**config.mk**
```make
export PLATFORM = asap7
export DESIGN_NAME = pipe_upsize
export DESIGN_NICKNAME = d
export VERILOG_FILES = /design/src/rtl/pipe_upsize.sv
export SDC_FILE = /design/constraint.sdc
export NUM_CORES = 1
export LEC_CHECK = 0
export ABC_AREA = 1
export ABC_CLOCK_PERIOD_IN_PS = 611
export BUFFER_PORTS_ARGS = -buffer_cell BUFx2_ASAP7_75t_R
export CAP_MARGIN = 20
export CORE_MARGIN = 0.75
export CORE_UTILIZATION = 23
export CORNER = TC
export CTS_CLUSTER_SIZE = 25
export DETAILED_ROUTE_END_ITERATION = 12
export PLACE_DENSITY_LB_ADDON = 0.2
export SYNTH_ARGS = -nofsm -noshare
export SYNTH_HDL_FRONTEND = slang
export SYNTH_SLANG_ARGS = --single-unit
```
**constraint.sdc**
```tcl
# times in ps, capacitances in fF
create_clock -name clk -period 611 [get_ports clk]
set_clock_uncertainty 5 [all_clocks]
set_input_delay 30.55 -clock clk [delete_from_list [all_inputs] [get_ports clk]]
set_output_delay 30.55 -clock clk [all_outputs]
set_load 1 [all_outputs]
```
**src/rtl/pipe_upsize.sv**
```systemverilog
// pipe_upsize: packs RATIO consecutive IN_W-bit words from a valid/stall pipe into one wide beat
// with a lane mask and packet-last flag; a packet end flushes a partial beat early.
module pipe_upsize #(
  parameter int IN_W  = 32,
  parameter int RATIO = 4
) (
  input  logic                  clk,
  input  logic                  arst_n,
  input  logic                  i_valid,
  input  logic [IN_W-1:0]       i_data,
  input  logic                  i_last,
  output logic                  i_stall,
  output logic                  o_valid,
  output logic [IN_W*RATIO-1:0] o_data,
  output logic [RATIO-1:0]      o_mask,
  output logic                  o_last,
  input  logic                  o_stall
);
  localparam int W  = IN_W * RATIO;
  localparam int CW = $clog2(RATIO);
  localparam logic [CW-1:0] TOP = CW'(RATIO - 1);
  logic [CW-1:0]    cnt;
  logic [W-1:0]     acc;
  logic [W-1:0]     beat;
  logic [RATIO-1:0] mask;
  logic             in_xfer, out_xfer, done;
  assign i_stall  = o_valid & o_stall;
  assign in_xfer  = i_valid & ~i_stall;
  assign out_xfer = o_valid & ~o_stall;
  assign done     = in_xfer & (cnt == TOP | i_last);
  // Lanes at and above cnt in acc are always zero (cleared on every completion),
  // so OR-ing the new word into lane cnt also zero-fills the unused upper lanes.
  assign beat = acc | ({{(W-IN_W){1'b0}}, i_data} << (cnt * IN_W));
  assign mask = {RATIO{1'b1}} >> (RATIO - 1 - int'(cnt));
  always_ff @(posedge clk or negedge arst_n)
    if (!arst_n) begin
      cnt     <= '0;
      acc     <= '0;
      o_valid <= 1'b0;
      o_data  <= '0;
      o_mask  <= '0;
      o_last  <= 1'b0;
    end else if (done) begin
      o_valid <= 1'b1;
      o_data  <= beat;
      o_mask  <= mask;
      o_last  <= i_last;
      cnt     <= '0;
      acc     <= '0;
    end else begin
      if (out_xfer) o_valid <= 1'b0;
      if (in_xfer) begin
        acc[cnt*IN_W +: IN_W] <= i_data;
        cnt <= cnt + 1'b1;
      end
    end
endmodule

```
**asap7_excerpts/config.mk**
```make
# From asap7/config.mk (excerpt)
# The design's config.mk overrides what is set with ?=.
export DONT_USE_CELLS          = *x1p*_ASAP7* *xp*_ASAP7*
export DONT_USE_CELLS          += SDF* ICG*
export IO_PLACER_H             ?= M4
export IO_PLACER_V             ?= M5
export PLACE_DENSITY ?= 0.60
export MIN_ROUTING_LAYER       ?= M2
export MIN_CLK_ROUTING_LAYER   ?= M4
export MAX_ROUTING_LAYER       ?= M7
```
**asap7_excerpts/tech.lef**
```lef
# From asap7/lef/asap7_tech_1x_201209.lef (excerpt)
LAYER M2
  TYPE ROUTING ;
  DIRECTION HORIZONTAL ;
  WIDTH 0.018 ;
  PITCH 0.045 0.036 ;
END M2
LAYER M3
  TYPE ROUTING ;
  DIRECTION VERTICAL ;
  PITCH 0.036 ;
  WIDTH 0.018 ;
END M3
LAYER M4
  TYPE ROUTING ;
  DIRECTION HORIZONTAL ;
  PITCH 0.048 ;
  WIDTH 0.024 ;
END M4
LAYER M5
  TYPE ROUTING ;
  DIRECTION VERTICAL ;
  PITCH 0.048 ;
  WIDTH 0.024 ;
END M5
LAYER M6
  TYPE ROUTING ;
  DIRECTION HORIZONTAL ;
  PITCH 0.064 ;
  WIDTH 0.032 ;
END M6
LAYER M7
  TYPE ROUTING ;
  DIRECTION VERTICAL ;
  PITCH 0.064 ;
  WIDTH 0.032 ;
  TYPE ROUTING ;
  DIRECTION VERTICAL ;
END M7
# From asap7/lef/asap7sc7p5t_28_R_1x_220121a.lef (excerpt)
SITE asap7sc7p5t
  CLASS CORE ;
  SIZE 0.054 BY 0.270 ;
END asap7sc7p5t
```
**asap7_excerpts/setRC.tcl**
```tcl
# From asap7/setRC.tcl (excerpt)
# Resistance in kohm and capacitance in fF, per um of wire. Final timing uses extracted values instead.
set_layer_rc -layer M2 -resistance 4.62311E-02 -capacitance 1.84542E-01
set_layer_rc -layer M3 -resistance 3.63251E-02 -capacitance 1.53955E-01
set_layer_rc -layer M4 -resistance 2.03083E-02 -capacitance 1.89434E-01
set_layer_rc -layer M5 -resistance 1.93005E-02 -capacitance 1.71593E-01
set_layer_rc -layer M6 -resistance 1.18619E-02 -capacitance 1.76146E-01
set_layer_rc -layer M7 -resistance 1.25311E-02 -capacitance 1.47030E-01
set_wire_rc -signal -resistance 3.23151E-02 -capacitance 1.73323E-01
set_wire_rc -clock -resistance 5.13971E-02 -capacitance 1.44549E-01
```
**asap7_excerpts/cells.lib**
```liberty
/* An excerpt, not the whole library; the values are those that the flow read. It holds, for a
   selection of cell families, the type with the most instances after synthesis of run 1. It also
   covers part of the worst setup path after layout of run 1. Delay tables are given for some arcs
   of that path. All files have the units and conditions of the first. Everything else is left out.
   */
/* asap7/lib/NLDM/asap7sc7p5t_INVBUF_RVT_TT_nldm_220122.lib.gz */
library (asap7sc7p5t_INVBUF_RVT_TT_nldm_211120) {
  delay_model : table_lookup;
  capacitive_load_unit (1,ff);
  leakage_power_unit : "1pW";
  time_unit : "1ps";
  voltage_unit : "1V";
  input_threshold_pct_fall : 50;
  input_threshold_pct_rise : 50;
  nom_temperature : 25;
  nom_voltage : 0.7;
  output_threshold_pct_fall : 50;
  output_threshold_pct_rise : 50;
  slew_lower_threshold_pct_fall : 10;
  slew_lower_threshold_pct_rise : 10;
  slew_upper_threshold_pct_fall : 90;
  slew_upper_threshold_pct_rise : 90;
  operating_conditions (PVT_0P7V_25C) {
    process : 1;
    temperature : 25;
    voltage : 0.7;
  }
  lu_table_template (delay_template_7x7_x1) {
    variable_1 : input_net_transition;
    variable_2 : total_output_net_capacitance;
  }
  cell (BUFx10_ASAP7_75t_R) {
    area : 0.20412;
    pin (Y) {
      direction : output;
      function : "A";
      max_capacitance : 368.64;
      timing () {
        related_pin : "A";
        timing_sense : positive_unate;
        timing_type : combinational;
        cell_rise (delay_template_7x7_x1) {
          index_1 ("5, 10, 20, 40, 80, 160, 320");
          index_2 ("5.76, 11.52, 23.04, 46.08, 92.16, 184.32, 368.64");
          values ( \
            "19.7543, 22.9101, 28.3216, 38.2094, 57.3799, 95.3904, 171.286", \
            "21.4268, 24.5801, 29.9864, 39.885, 59.0502, 97.078, 172.979", \
            "24.9886, 28.1147, 33.5254, 43.3769, 62.5371, 100.559, 176.467", \
            "31.2305, 34.4001, 39.7424, 49.6565, 68.8049, 106.845, 182.744", \
            "39.9578, 43.2775, 48.8141, 58.7507, 77.9199, 115.952, 191.761", \
            "51.815, 55.4452, 61.2113, 71.3263, 90.4453, 128.637, 204.205", \
            "66.8494, 71.0219, 77.3301, 87.8187, 106.78, 144.551, 220.366" \
          );
        }
      }
    }
    pin (A) {
      direction : input;
      capacitance : 1.20694;
    }
  }
  cell (INVx1_ASAP7_75t_R) {
    area : 0.04374;
    leakage_power () {
      value : 51.1588;
    }
    pin (Y) {
      direction : output;
      function : "!A";
      max_capacitance : 46.08;
    }
    pin (A) {
      direction : input;
      capacitance : 0.619928;
    }
  }
}
/* asap7/lib/NLDM/asap7sc7p5t_OA_RVT_TT_nldm_211120.lib.gz */
library (asap7sc7p5t_OA_RVT_TT_nldm_211120) {
  cell (OAI21x1_ASAP7_75t_R) {
    area : 0.11664;
    leakage_power () {
      value : 140.085;
    }
    pin (Y) {
      direction : output;
      function : "(!A1 * !A2) + (!B)";
      max_capacitance : 46.08;
    }
    pin (A1) {
      direction : input;
      capacitance : 1.1124;
    }
    pin (A2) {
      direction : input;
      capacitance : 0.952497;
    }
    pin (B) {
      direction : input;
      capacitance : 1.25069;
    }
  }
}
/* asap7/lib/NLDM/asap7sc7p5t_SEQ_RVT_TT_nldm_220123.lib */
library (asap7sc7p5t_SEQ_RVT_TT_nldm_220123) {
  cell (DFFASRHQNx1_ASAP7_75t_R) {
    area : 0.37908;
    leakage_power () {
      value : 288.555;
    }
    pin (QN) {
      direction : output;
      function : "IQN";
      max_capacitance : 46.08;
    }
    pin (CLK) {
      direction : input;
      capacitance : 0.462899;
    }
    pin (D) {
      direction : input;
      capacitance : 0.561679;
    }
    pin (RESETN) {
      direction : input;
      capacitance : 0.73979;
    }
    pin (SETN) {
      direction : input;
      capacitance : 1.07945;
    }
    ff (IQN,IQNN) {
      clear : "!SETN";
      clocked_on : "CLK";
      next_state : "!D";
      preset : "!RESETN";
    }
  }
}
/* asap7/lib/NLDM/asap7sc7p5t_SIMPLE_RVT_TT_nldm_211120.lib.gz */
library (asap7sc7p5t_SIMPLE_RVT_TT_nldm_211120) {
  lu_table_template (delay_template_7x7_x1) {
    variable_1 : input_net_transition;
    variable_2 : total_output_net_capacitance;
  }
  cell (NAND2x2_ASAP7_75t_R) {
    area : 0.1458;
    pin (Y) {
      direction : output;
      function : "(!A) + (!B)";
      max_capacitance : 92.16;
      timing () {
        related_pin : "A";
        timing_sense : negative_unate;
        timing_type : combinational;
        cell_rise (delay_template_7x7_x1) {
          index_1 ("5, 10, 20, 40, 80, 160, 320");
          index_2 ("1.44, 2.88, 5.76, 11.52, 23.04, 46.08, 92.16");
          values ( \
            "10.308, 13.3441, 19.0595, 30.568, 53.4593, 99.1586, 190.513", \
            "12.0015, 14.9962, 20.89, 32.3737, 55.2773, 100.898, 192.259", \
            "15.6461, 18.69, 24.5359, 36.0475, 58.9927, 104.532, 195.885", \
            "21.1904, 25.2834, 32.0861, 43.7188, 66.3631, 112.205, 203.298", \
            "28.903, 34.6813, 43.8463, 58.3173, 81.7271, 126.992, 217.873", \
            "40.2223, 47.9293, 60.3941, 80.5302, 110.895, 157.637, 248.58", \
            "56.9282, 67.1518, 84.3181, 111.403, 153.341, 214.891, 310.729" \
          );
        }
      }
    }
    pin (A) {
      direction : input;
      capacitance : 1.92205;
    }
    pin (B) {
      direction : input;
      capacitance : 2.03952;
    }
  }
}
```
# ---- After elaboration in Yosys (flattened, before gate mapping)
# Index checks and enable logic that the tools add are counted.
# Widths: inputs -> output; s select.
dict set report totals {
  regBits 264
  in_bits 37
  out_inout_bits 135
  wordCells 31
}
dict set report classes {
  add_sub_neg 3
  n_eq_ne 1
  shift 4
  mux 7
  bitwise 8
  reduce_logical 2
}
# operator n
set ops {}
lappend ops {{$mux 128} 2}
lappend ops {{$bwmux 128} 1}
lappend ops {{$or 128x128->128} 1}
lappend ops {{$shift 32x34->128 const A} 1}
lappend ops {{$shiftx 32x34->128} 1}
lappend ops {{$shl 32x7->128} 1}
lappend ops {{$neg 7->34} 1}
lappend ops {{$shr 4x32->4 const A} 1}
lappend ops {{$and 1x1->1} 4}
lappend ops {{$mux 2} 2}
lappend ops {{$reduce_bool 2->1} 2}
lappend ops {{$sub 2x2->3 const A} 1}
lappend ops {{$add 2x1->2 const B} 1}
lappend ops {{$eq 2x2->1 const B} 1}
lappend ops {{$mux 1} 2}
lappend ops {{$not 1->1} 2}
lappend ops {{$or 1x1->1} 1}

# ---- Logic depth before layout (Yosys ltp)
# Gate-level depths: netlist of run 1.
dict set report logic_depth {
  depth_word 5
  ltp_mapped 8
  depth_no_buf 5
}

# ---- Worst setup path before layout of run 1
# No wires, ideal clock.
dict set report synth_timing {
  path_type {register to register}
  startpoint {register cnt[1]}
  endpoint {register acc[84]}
  setup_time_ps 25.2
  t_arrival_ps 222.8
  path_slack_ps 357.9
  path_stages_with_launch 9
  path_buffers 3
  cell_sequence {DFFASRHQNx1 > BUFx6f > INVx2 > BUFx6f > NOR2x1 > NOR2x1 > INVx2 > BUFx4f > OAI21x1}
}
dict set report synth_between {
  elab_chain_len 5
  word_cells_on_any_way 10
  classes_between {add/sub (1); eq/ne (1); shift (2); mux (3); bitwise (2); reduce/logical (1)}
}
# item line_no
set synth_lines {}
lappend synth_lines {{from (decl)} 22} ;# logic [CW-1:0] cnt;
lappend synth_lines {{from (signal assigned)} 54} ;# cnt <= cnt + 1'b1;
lappend synth_lines {{$neg 7->34} 53} ;# acc[cnt*IN_W +: IN_W] <= i_data;
lappend synth_lines {{$shiftx 32x34->128 / $shift 32x34->128 (equally long branches)} 53}
lappend synth_lines {{$bwmux 128} 53}
lappend synth_lines {{$mux 128} 52} ;# if (in_xfer) begin
lappend synth_lines {{$mux 128} 43} ;# end else if (done) begin
lappend synth_lines {{to (signal, indexed assignment)} 53}
lappend synth_lines {{to (decl)} 23} ;# logic [W-1:0] acc;
# Several ways; a longest one is shown, not always the timed one. The select of a mux whose other input is x is not followed.
# A chain may end at the register's enable or synchronous reset.

# ---- Final worst setup path of run 1
dict set report layout_timing {
  startpoint {register cnt[0]}
  endpoint {register o_data[40]}
}
dict set report layout_between {
  elab_chain_len 3
  word_cells_on_any_way 5
  classes_between {eq/ne (1); shift (1); bitwise (3)}
}
# item line_no
set layout_lines {}
lappend layout_lines {{branches (longest 3 deep; another with $shl 32x7->128)} n/a}
lappend layout_lines {{to (signal assigned)} 45} ;# o_data <= beat;
lappend layout_lines {{to (decl)} 14} ;# output logic [IN_W*RATIO-1:0] o_data,
# Several ways; the timed one is not identified.

# ---- The excerpt's cells in the synthesized netlist of run 1
# cell_type n area_um2
set synth_cells_by_type {}
lappend synth_cells_by_type {OAI21x1 478 55.754}
lappend synth_cells_by_type {DFFASRHQNx1 264 100.077}
lappend synth_cells_by_type {INVx1 230 10.060}
lappend synth_cells_by_type {NAND2x2 2 0.292}
lappend synth_cells_by_type {{other types (19)} 435 46.117}
lappend synth_cells_by_type {total 1409 212.299}

# ---- Worst setup path after layout of run 1, arc by arc
# Extracted parasitics: loads include the wires, and delays are computed at the effective capacitance, not at the whole load.
dict set report layout_launch {
  path_type {register to register}
  launch_clock_arrival_ps 86.5
}
# cell_type arc edge_in_out wire_delay_in_ps input_transition_ps fanout load_fF arc_delay_ps t_out_ps
set layout_arcs {}
lappend layout_arcs {DFFASRHQNx1 CLK->QN rise->rise 0.0 15.8 2 4.15 74.8 161.2}
lappend layout_arcs {BUFx3 A->Y rise->rise 0.1 51.5 36 52.02 89.0 250.3}
lappend layout_arcs {OAI21x1 A2->Y rise->fall 3.7 172.1 2 4.70 45.3 299.3}
lappend layout_arcs {NAND2x2 A->Y fall->rise 2.0 60.9 23 33.42 88.6 389.9}
lappend layout_arcs {BUFx10 A->Y rise->rise 14.2 174.7 32 43.51 64.5 468.5}
lappend layout_arcs {OAI21x1 A1->Y rise->fall 18.0 77.8 1 0.65 15.7 502.2}
dict set report layout_capture {
  t_arrival_ps 502.3
  required_ps 684.0
  path_slack_ps 181.7
}

==> out/metrics.yaml, run 1 <==
detailed_routing:
  routedWlPerCell_um: 2.732
  via_count: 14390
  drt-total-wl_um: 5697
  ant_nets: 0
  firstDrtPassIters: 4
  via_per_inst: 6.901
  drt_iter0_drc: 214
  drc: 0
sta:
  hold_viol_final: 0
  final-max-slew-violation-count: 31
  fin_crit_ps: 429.3
  rsz0062_at_grt: "no"
  max_slew.worst_pin.slew_ps: 334.0
  max_freq_ghz: 2.329
  setup-tns-final_ps: 0
  relSlewSlack_pct: -4.364
  fin_hold_ws_ps: 8.174
  finalCritPeriodShare_pct: 70.26
  finalSetupViolCount: 0
global_route:
  grt_max_degree: 122
  grt_pass1_wl_um: 8323
  grt_pass1_vias: 12840
  grt_usage_pct: 6.699
  overflow: 0
floorplan:
  dieArea_um2: 1016
  fp-row-count: 112
  placeableCoreArea_um2: 917.7
  initial_core_util_pct: 23.13
  num_io_pins: 172
  die_h_um: 31.88
  chipWidth_um: 31.88
synth:
  ys.flop_type: "DFFASRHQNx1"
  yosys_warnings: 1
  synthXorXnorAreaFrac_pct: 0
  syn_area_um2: 212.3
  avgSynthCellArea_um2: 0.1507
  seq_area_frac_synth_pct: 47.14
  synth_area_leaders: "DFFASRHQNx1 47%, OAI21x1 26%, NOR2x1 5.4%, INVx1 4.7%, NOR3x1 4.7%"
  syn_inst: 1409
  ys_ff_latch: 264
  yosys-top-cells-count: "478 x OAI21x1, 264 x DFFASRHQNx1, 230 x INVx1, 132 x NOR2x1, 68 x OA21x2"
  synth.top_cell.area_share_pct: 47.14
  synth_compound_area_share_pct: 29.92
  yosysUniqueCellTypes: 23
  yosys.area.top_type: "DFFASRHQNx1"
  async_reset_ff_share_pct: 100.0
  synth_comb_area_leader: "compound AO/OA/AOI/OAI gates"
  synth.most_common_cell: "OAI21x1"
  synth_fa_ha_area_share_pct: 0
  post_synth_and_or_nand_nor_area_fraction_pct: 13.28
cts:
  cts_max_level: 1
  clkLatencyLatePin_ps: 89
  cts_sinks: 264
  clockBufferDepth: 3
  tritoncts: "built"
  clk_pin_slew_ps: 16
  cts_root_buf: "BUFx8"
  numCtsBuffers: 18
placement:
  hpwl_um: 3594
  gp_congestion: 0.5242
  port_buffers: 171
hold_path:
  hp-class: "input port to register"
  worstHoldStart: "i_data[24]"
critical_path:
  timing.reg2reg.setup_slack_ps: 182
  worstSetupPathType: "register to register"
  crit_path_start_kind: "register"
  crit_arrival_ps: 502
  endpoint_kind: "register"
  cp-startpoint: "cnt[0]"
  r2r-start: "cnt[0]"
  cp_max_fo: 36
  required_ps: 684
status:
  status: "finished with violations"
  failed_checks: "slew limit"
pwr:
  vdd_drop_max_v: 0.001765
  leakage_nw: 159.3
  power_density_nw_per_um2: 6840
layout:
  syn_to_final_growth_pct: 16.46
  fin_nets: 1829
  diodes: 0
  drive_above_1_share_pct: 17.85
  fillers: 4222
job:
  maxCapViolations: 0
cells in the final DEF, fill, tap and decap left out, drive strengths merged:
cell type  instances
BUF              241
NAND2             13
OAI21            478
AOI21              3
AO21               2
OR3                2
DFFASRHQN        264
INV              240
NOR3              62
OA21              68
NAND3             32
OAI22              2
TIEHI            264
NOR2             133
kinds of logic (layout without fill, tap and decap cells):
group | count (synthesis) | count (layout)
and+or+nand+nor | 242 | 242
DFF | 264 | 264
buffers and inverters | 349 | 481
AOI/OAI and AO/OA | 553 | 553
other | 1 | 264
layer usage:
metal / up-vias / part of all wire (%) / global-route usage (%) / routed length, µm
M1: 5040 / - / - / -
M2: 8630 / 44 / 17.36 / 2533
M3: 587 / 47 / 12.80 / 2672
M4: 132 / 6.3 / 1.527 / 361
M5: 0 / 2.3 / 1.042 / 130
M6: 0 / 0 / 0 / 0
M7: - / 0 / 0 / 0
report_power, final:
group          internal [mW]  total [mW]  switching, mW
sequential             0.523       0.559         0.0364
combinational          0.227       0.687          0.460
clock                  0.243       0.445          0.203
final timing paths:
| check | cells past startpoint | to |
|---|---|---|
| setup reg to reg | 5 | o_data[40] |
| min in group asynchronous | 5 | acc[109] |
| hold / removal | 4 | o_data[120] |
| setup / recovery | 5 | o_data[40] |
| hold reg to reg | 1 | acc[30] |
| max in group asynchronous | 6 | acc[113] |
stage by stage:
stage               setup slack, ps  instances  power (mW)  utilization, %  cell area [µm²]
floorplan                     357.9       1672       1.094               -            223.8
global placement              186.7       2036       1.259           25.90            237.7
detailed placement            187.3       2036       1.262           25.90            237.7
CTS                           183.4       2081       1.713           26.83            246.2
global route                  161.5       2085       1.770           26.94            247.2
finish                        181.7       2085       1.691           26.94            247.2
timing repair:
item	4_1_cts	5_1_grt
endpoints found under the setup margin	0	0
setup buffers	0	0
endpoints found under the hold margin	132	3
hold buffers	13	2
final cells by class:
| cell class | count | area, µm² | area share, % |
|---|---|---|---|
| inverter | 234 | 10.35 | 4.187 |
| multi-input combinational | 795 | 91.71 | 37.09 |
| sequential | 264 | 100.1 | 40.48 |
| tap | 281 | 8.194 | 3.314 |
| clock inverter | 6 | 0.5686 | 0.2300 |
| timing repair buffer | 215 | 17.88 | 7.230 |
| clock buffer | 26 | 6.926 | 2.801 |
| tie | 264 | 11.55 | 4.670 |
critical path, cell delays in order (launching register included):
cell and delay (ps):
DFFASRHQNx1 75, BUFx3 89, OAI21x1 45, NAND2x2 89, BUFx10 64, OAI21x1 16
registers in the layout (all words and copies together) (netlist names):
register,flops
o_valid,1
cnt,2
o_mask,4
acc,128
o_data,128
o_last,1
No activity file was read; power rests on OpenSTA's default activity.
==> run 2, diff against run 1 <==
--- a/config.mk
+++ b/config.mk
@@ -6,7 +6,7 @@
 export NUM_CORES = 1
 export LEC_CHECK = 0
 export ABC_AREA = 1
-export ABC_CLOCK_PERIOD_IN_PS = 611
+export ABC_CLOCK_PERIOD_IN_PS = 390
 export BUFFER_PORTS_ARGS = -buffer_cell BUFx2_ASAP7_75t_R
 export CAP_MARGIN = 20
 export CORE_MARGIN = 0.75
==> constraint.sdc (replaced) <==
# times in ps, capacitances in fF
create_clock -name clk -period 390 [get_ports clk]
set_clock_uncertainty 5 [all_clocks]
set_input_delay 19.5 -clock clk [delete_from_list [all_inputs] [get_ports clk]]
set_output_delay 19.5 -clock clk [all_outputs]
set_load 1 [all_outputs]
==> out/metrics.yaml, run 2 (same netlist as run 1, synthesis figures left out) <==
critical_path:
  critPathMaxStageDelay_ps: 90  # about the same
  cp-startpoint: "cnt[0]"
  cp_cell_sequence: "INVx6 -> BUFx3 -> NOR2x1 -> BUFx6f -> OAI21x1 -> OAI21x1"
  crit_family: "buffers and inverters"
  timing.critical_path.buf_inv: 3  # +1
  crit_arrival_ps: 415  # -87 ps
  cp_max_fo: 32  # -11%
  r2r-start: "cnt[0]"
  endpoint_kind: "register"
  timing.reg2reg.setup_slack_ps: 47  # -134 ps
  critPathMostFrequentCell: "OAI21x1"
  crit_path_start_kind: "register"
  r2r-end: "acc[45]"
  reg2regPathDepth: 6  # +1
  crit_slowest_cell: "DFFASRHQNx1"
  worstSetupPathType: "register to register"
  required_ps: 463  # -221 ps
layout:
  final_cell_mix: "478 x OAI21x1, 264 x DFFASRHQNx1, 264 x TIEHIx1"
  final_area_um2: 250.3  # +1.2%
  fin_nets: 1870  # +2.2%
  drive_above_1_share_pct: 19.63  # +1.8 points
  syn_to_final_growth_pct: 17.90
  diodes: 0  # unchanged
  top_regs: "acc (128), o_data (128), o_mask (4)"
  final_common_cell: "OAI21x1"
global_route:
  grt_max_degree: 91  # -25%
  grt_pass1_wl_um: 8214  # -1.3%
  grt_usage_pct: 6.578  # -0.12 points
  overflow: 0  # unchanged
  grt_pass1_vias: 12890  # +0.42%
sta:
  final-max-slew-violation-count: 0  # -100%
  finalSetupViolCount: 0  # unchanged
  fin_hold_ws_ps: 4.012  # -4.162 ps
  max_slew.worst_pin.slew_ps: 232.1  # -101.8 ps
  fin_crit_ps: 342.6  # -86.70 ps
  finalCritPeriodShare_pct: 87.84  # +18 points
  setup_ws_ps: 47.40  # -134.3 ps
  setup-tns-final_ps: 0  # unchanged
  relSlewSlack_pct: 27.45  # +32 points
  max_freq_ghz: 2.919  # +25%
  rsz0062_at_grt: "no"
  hold_viol_final: 0  # unchanged
detailed_routing:
  routedWlPerCell_um: 2.626  # -3.9%
  via_per_inst: 6.716  # -2.7%
  drc: 0  # unchanged
  drt-total-wl_um: 5581  # -2.0%
  firstDrtPassIters: 4  # unchanged
  ant_nets: 0  # unchanged
  via_count: 14270  # -0.82%
  drt_iter0_drc: 226  # +5.6%
cts:
  clockBufferDepth: 3  # unchanged
  cts_root_buf: "BUFx8"
  numCtsBuffers: 19  # +1
  clkLatencyLatePin_ps: 90  # +2 ps
  cts_max_level: 1  # unchanged
  tritoncts: "built"
  clk_pin_slew_ps: 15  # about the same
  cts_sinks: 264  # unchanged
placement:
  placed_cell_area_um2: 240.3  # +1.1%
  hpwl_um: 3755  # +4.5%
  dpl_worst_slack_ps: 52.54  # -134.8 ps
  port_buffers: 171  # unchanged
  gp_congestion: 0.5293  # +0.97%
hold_path:
  holdPathEnd: "o_data[109]"
  hold_depth: 4  # unchanged
  hp-class: "input port to register"
  worstHoldStart: "i_data[13]"
floorplan:
  dieArea_um2: 1016  # unchanged
  chipWidth_um: 31.88  # unchanged
  die_h_um: 31.88  # unchanged
  num_io_pins: 172  # unchanged
  initial_core_util_pct: 23.13  # unchanged
  placeableCoreArea_um2: 917.7  # unchanged
  fp-row-count: 112  # unchanged
status:
  status: "finished, final reports clean"
pwr:
  vdd_drop_max_v: 0.004120  # +130%
  power_density_nw_per_um2: 10490  # +53%
  fin_total_pwr_mw: 2.625  # +55%
  leakage_nw: 162.4  # +1.9%
job:
  maxCapViolations: 0  # unchanged
## run 2: cell types whose count changed in the layout (fill, tap and decap cells not counted)
cell       before  now
BUFx6f          7   18
INVx6           2    1
INVx5           2    0
BUFx24          2    1
INVx4           2    1
CKINVDCx8       0    1
INVx3           1    3
BUFx10          9    5
BUFx3          16   23
BUFx2         185  213
## run 2: repair_timing
item                      4_1_cts  5_1_grt
setup buffers                   0        0
hold endpoints to repair      244        0
hold buffers                   38        0
gates resized for setup         0        0
## run 2: metrics by stage
stage	std cells	utilization [%]
global placement	2055	26.19
finish	2125	27.28
global route	2125	27.28
detailed placement	2055	26.19
floorplan	1672	-
CTS	2125	27.28
## run 2: worst max-delay path by stage
stage | cells past startpoint | slack (ps) | end
floorplan | 8 | 137 | acc[84]
global placement | 6 | 58 | acc[38]
detailed placement | 6 | 53 | acc[45]
CTS | 6 | 48 | acc[36]
global route | 6 | 31 | acc[45]
finish | 6 | 47 | acc[45]
## run 2: area by class of cell
type,count,area (µm²)
Clock buffer,27,6.576
Clock inverter,5,0.6269
Fill cell,4149,667.4
Inverter,234,10.35
Multi-Input combinational cell,795,91.71
Sequential cell,264,100.1
Tap cell,281,8.194
Tie cell,264,11.55
Timing Repair Buffer,255,21.23
## run 2: tightest hold or removal path, stage by stage
cell     delay [ps]
BUFx2            15
INVx1            31
OA21x2           34
OAI21x1           9
## run 2: power breakdown
group / internal, mW / switching [mW]
clock network: 0.354 / 0.310
registers: 0.820 / 0.0588
logic: 0.364 / 0.718
## run 2: routing by layer
metal / vias up / wire length [µm] / GRT usage, %
M3: 621 / 2583 / 12.63
M4: 124 / 331 / 1.226
M1: 5121 / - / -
M5: 0 / 117 / 1.030
M2: 8405 / 2549 / 17.21
M6: 0 / 0 / 0
M7: - / 0 / 0
==> run 3, diff against run 2 <==
--- a/config.mk
+++ b/config.mk
@@ -5,16 +5,15 @@
 export SDC_FILE = /design/constraint.sdc
 export NUM_CORES = 1
 export LEC_CHECK = 0
-export ABC_AREA = 1
 export ABC_CLOCK_PERIOD_IN_PS = 390
 export BUFFER_PORTS_ARGS = -buffer_cell BUFx2_ASAP7_75t_R
 export CAP_MARGIN = 20
-export CORE_MARGIN = 0.75
 export CORE_UTILIZATION = 23
 export CORNER = TC
 export CTS_CLUSTER_SIZE = 25
 export DETAILED_ROUTE_END_ITERATION = 12
 export PLACE_DENSITY_LB_ADDON = 0.2
+export SKIP_CTS_REPAIR_TIMING = 1
 export SYNTH_ARGS = -nofsm -noshare
 export SYNTH_HDL_FRONTEND = slang
 export SYNTH_SLANG_ARGS = --single-unit
==> out/metrics.yaml, run 3 <==
status:
  status: "finished, final reports clean"
floorplan:
  num_io_pins: 172  # unchanged
  chipWidth_um: 29.63  # -7.1%
  die_h_um: 29.63  # -7.1%
  dieArea_um2: 878.1  # -14%
  placeableCoreArea_um2: 759.9  # -17%
  initial_core_util_pct: 23.11  # -0.024 points
  fp-row-count: 102  # -8.9%
synth:
  avgSynthCellArea_um2: 0.1495  # -0.81%
  yosysUniqueCellTypes: 28  # +22%
  synth.top_cell.area_share_pct: 56.99  # +9.8 points
  yosys.area.top_type: "DFFASRHQNx1"
  ys_ff_latch: 264  # unchanged
  yosys-top-cells-count: "265 x INVx1, 264 x DFFASRHQNx1, 162 x AO21x1, 131 x OA21x2, 67 x NAND2x1"
  async_reset_ff_share_pct: 100.0  # unchanged
  ys.flop_type: "DFFASRHQNx1"
  synth_area_leaders: "DFFASRHQNx1 57%, AO21x1 8.1%, OA21x2 7.6%, INVx1 6.6%, NAND2x1 3.3%"
  yosys_warnings: 1  # unchanged
  synth.most_common_cell: "INVx1"
  syn_area_um2: 175.6  # -17%
  syn_inst: 1175  # -17%
  seq_area_frac_synth_pct: 56.99  # +9.8 points
sta:
  finalCritPeriodShare_pct: 84.91  # -2.9 points
  setup-tns-final_ps: 0  # unchanged
  max_freq_ghz: 3.020  # +3.5%
  relSlewSlack_pct: 46.11  # +19 points
  hold_viol_final: 0  # unchanged
  max_slew.worst_pin.slew_ps: 172.4  # -59.71 ps
  setup_ws_ps: 58.84  # +11.44 ps
  finalSetupViolCount: 0  # unchanged
  rsz0062_at_grt: "no"
  final-max-slew-violation-count: 0  # unchanged
  fin_crit_ps: 331.2  # -11.44 ps
job:
  maxCapViolations: 0  # unchanged
cts:
  numCtsBuffers: 17  # -2
  clk_pin_slew_ps: 16  # about the same
  tritoncts: "built"
  clockBufferDepth: 3  # unchanged
  cts_root_buf: "BUFx8"
  cts_sinks: 264  # unchanged
  cts_max_level: 1  # unchanged
  clkLatencyLatePin_ps: 89  # -2 ps
pwr:
  switching_power_uw: 829.0  # -24%
  vdd_drop_max_v: 0.003189  # -23%
  power_frac_clock_pct: 24.9  # -0.4 points
  p_int_mw: 1.724  # +12%
  power_density_nw_per_um2: 11640  # +11%
  swShare_pct: 32.47  # -8.9 points
  p_comb_share_pct: 35.7  # -5.5 points
  leakage_nw: 146.1  # -10%
  pwr-share-seq_pct: 39.4  # +5.9 points
  fin_total_pwr_mw: 2.553  # -2.7%
placement:
  placed_cell_area_um2: 202.6  # -16%
  dpl_worst_slack_ps: 83.13  # +30.59 ps
  port_buffers: 171  # unchanged
  gp_congestion: 0.5190  # -1.9%
  hpwl_um: 2752  # -27%
hold_path:
  hp-class: "input port to register"
detailed_routing:
  via_count: 12370  # -13%
  routedWlPerCell_um: 2.305  # -12%
  firstDrtPassIters: 4  # unchanged
  drt_iter0_drc: 215  # -4.9%
  drc: 0  # unchanged
  ant_nets: 0  # unchanged
  via_per_inst: 6.230  # -7.2%
  drt-total-wl_um: 4577  # -18%
layout:
  top_regs: "acc (128), o_data (128), o_mask (4)"
  syn_to_final_growth_pct: 24.87
  fillers: 3694  # -11%
  drive_above_1_share_pct: 36.53  # +17 points
  final_area_um2: 219.3  # -12%
  multi_input_area_um2: 56.40  # -39%
  final_common_cell: "BUFx2"
  seqCellArea_um2: 100.1  # unchanged
  final_cell_mix: "309 x BUFx2, 265 x INVx1, 264 x DFFASRHQNx1, 264 x TIEHIx1, 161 x AO21x1"
  diodes: 0  # unchanged
  fin_nets: 1757  # -6.0%
critical_path:
  timing.reg2reg.setup_slack_ps: 59  # +11 ps
  cp_max_fo: 66  # +110%
  worstSetupPathType: "register to register"
  crit_path_start_kind: "register"
  endpoint_kind: "register"
  crit_arrival_ps: 390  # -26 ps
  cp_cell_sequence: "OR2x2 -> AO221x2 -> BUFx10 -> NAND2x1 -> OA21x2"
  timing.critical_path.buf_inv: 1  # -2
  crit_slowest_cell: "DFFASRHQNx1"
  crit_family: "flip-flops"
  required_ps: 448  # -15 ps
  critPathMaxStageDelay_ps: 86  # -4 ps
global_route:
  grt_max_degree: 68  # -25%
  grt_pass1_wl_um: 6468  # -21%
  grt_usage_pct: 5.927  # -0.65 points
  grt_pass1_vias: 10880  # -16%
  overflow: 0  # unchanged
run 3: layout make-up:
class | instances | area share, %
Sequential cell | 264 | 45.64
Multi-Input combinational cell | 573 | 25.72
Timing Repair Buffer | 334 | 11.64
Inverter | 266 | 5.312
Tie cell | 264 | 5.266
Tap cell | 256 | 3.404
Clock buffer | 27 | 2.939
Clock inverter | 2 | 0.08643
run 3: power by group through the flow:
stage          clock [mW]  sequential [mW]  combinational, mW
2_1_floorplan           0             1.00              0.636
3_3_place_gp            0             1.02              0.888
3_5_place_dp            0             1.02              0.889
4_1_cts             0.649             1.01              0.894
5_1_grt             0.671             1.02              0.975
6_report            0.635             1.01              0.912
run 3: worst reg2reg max path, stage delays in order, from the launching register on:
cell and delay [ps]:
DFFASRHQNx1 86, OR2x2 34, AO221x2 41, BUFx10 33, NAND2x1 84, OA21x2 27
run 3: cell families after synthesis:
group / Yosys count / share of synthesized area (%)
AO/OA/AOI/OAI: 367 / 21.50
XOR/XNOR: 1 / 0.09132
buffers and inverters: 337 / 10.88
flip-flops: 264 / 56.99
other: 1 / 0.02491
AND/OR/NAND/NOR: 205 / 10.51
run 3: per-stage QoR:
step                      hold slack, ps  cells  utilization [%]
after floorplan                   -6.663   1438                -
after global placement             28.89   1821            26.67
after detailed placement           31.37   1821            26.67
after CTS                         -65.79   1850            27.54
after global routing               1.513   1986            28.86
final                              5.935   1986            28.86
run 3: layer usage:
layer	track usage [%]	vias up	wire length (µm)
M1	-	4527	-
M2	14.48	7197	1967
M3	11.78	531	2172
M4	1.500	117	317
M5	1.201	0	119
M6	0	0	0
M7	0	-	0
run 3: final timing paths:
path,cells after the start,end,start
hold reg to reg,1,o_mask[0],o_mask[0]
min in group asynchronous,5,acc[40],arst_n
max in group asynchronous,5,o_data[89],arst_n
hold / removal,5,o_last,i_valid
setup / recovery,5,o_data[79],cnt[1]
setup reg to reg,5,o_data[79],cnt[1]
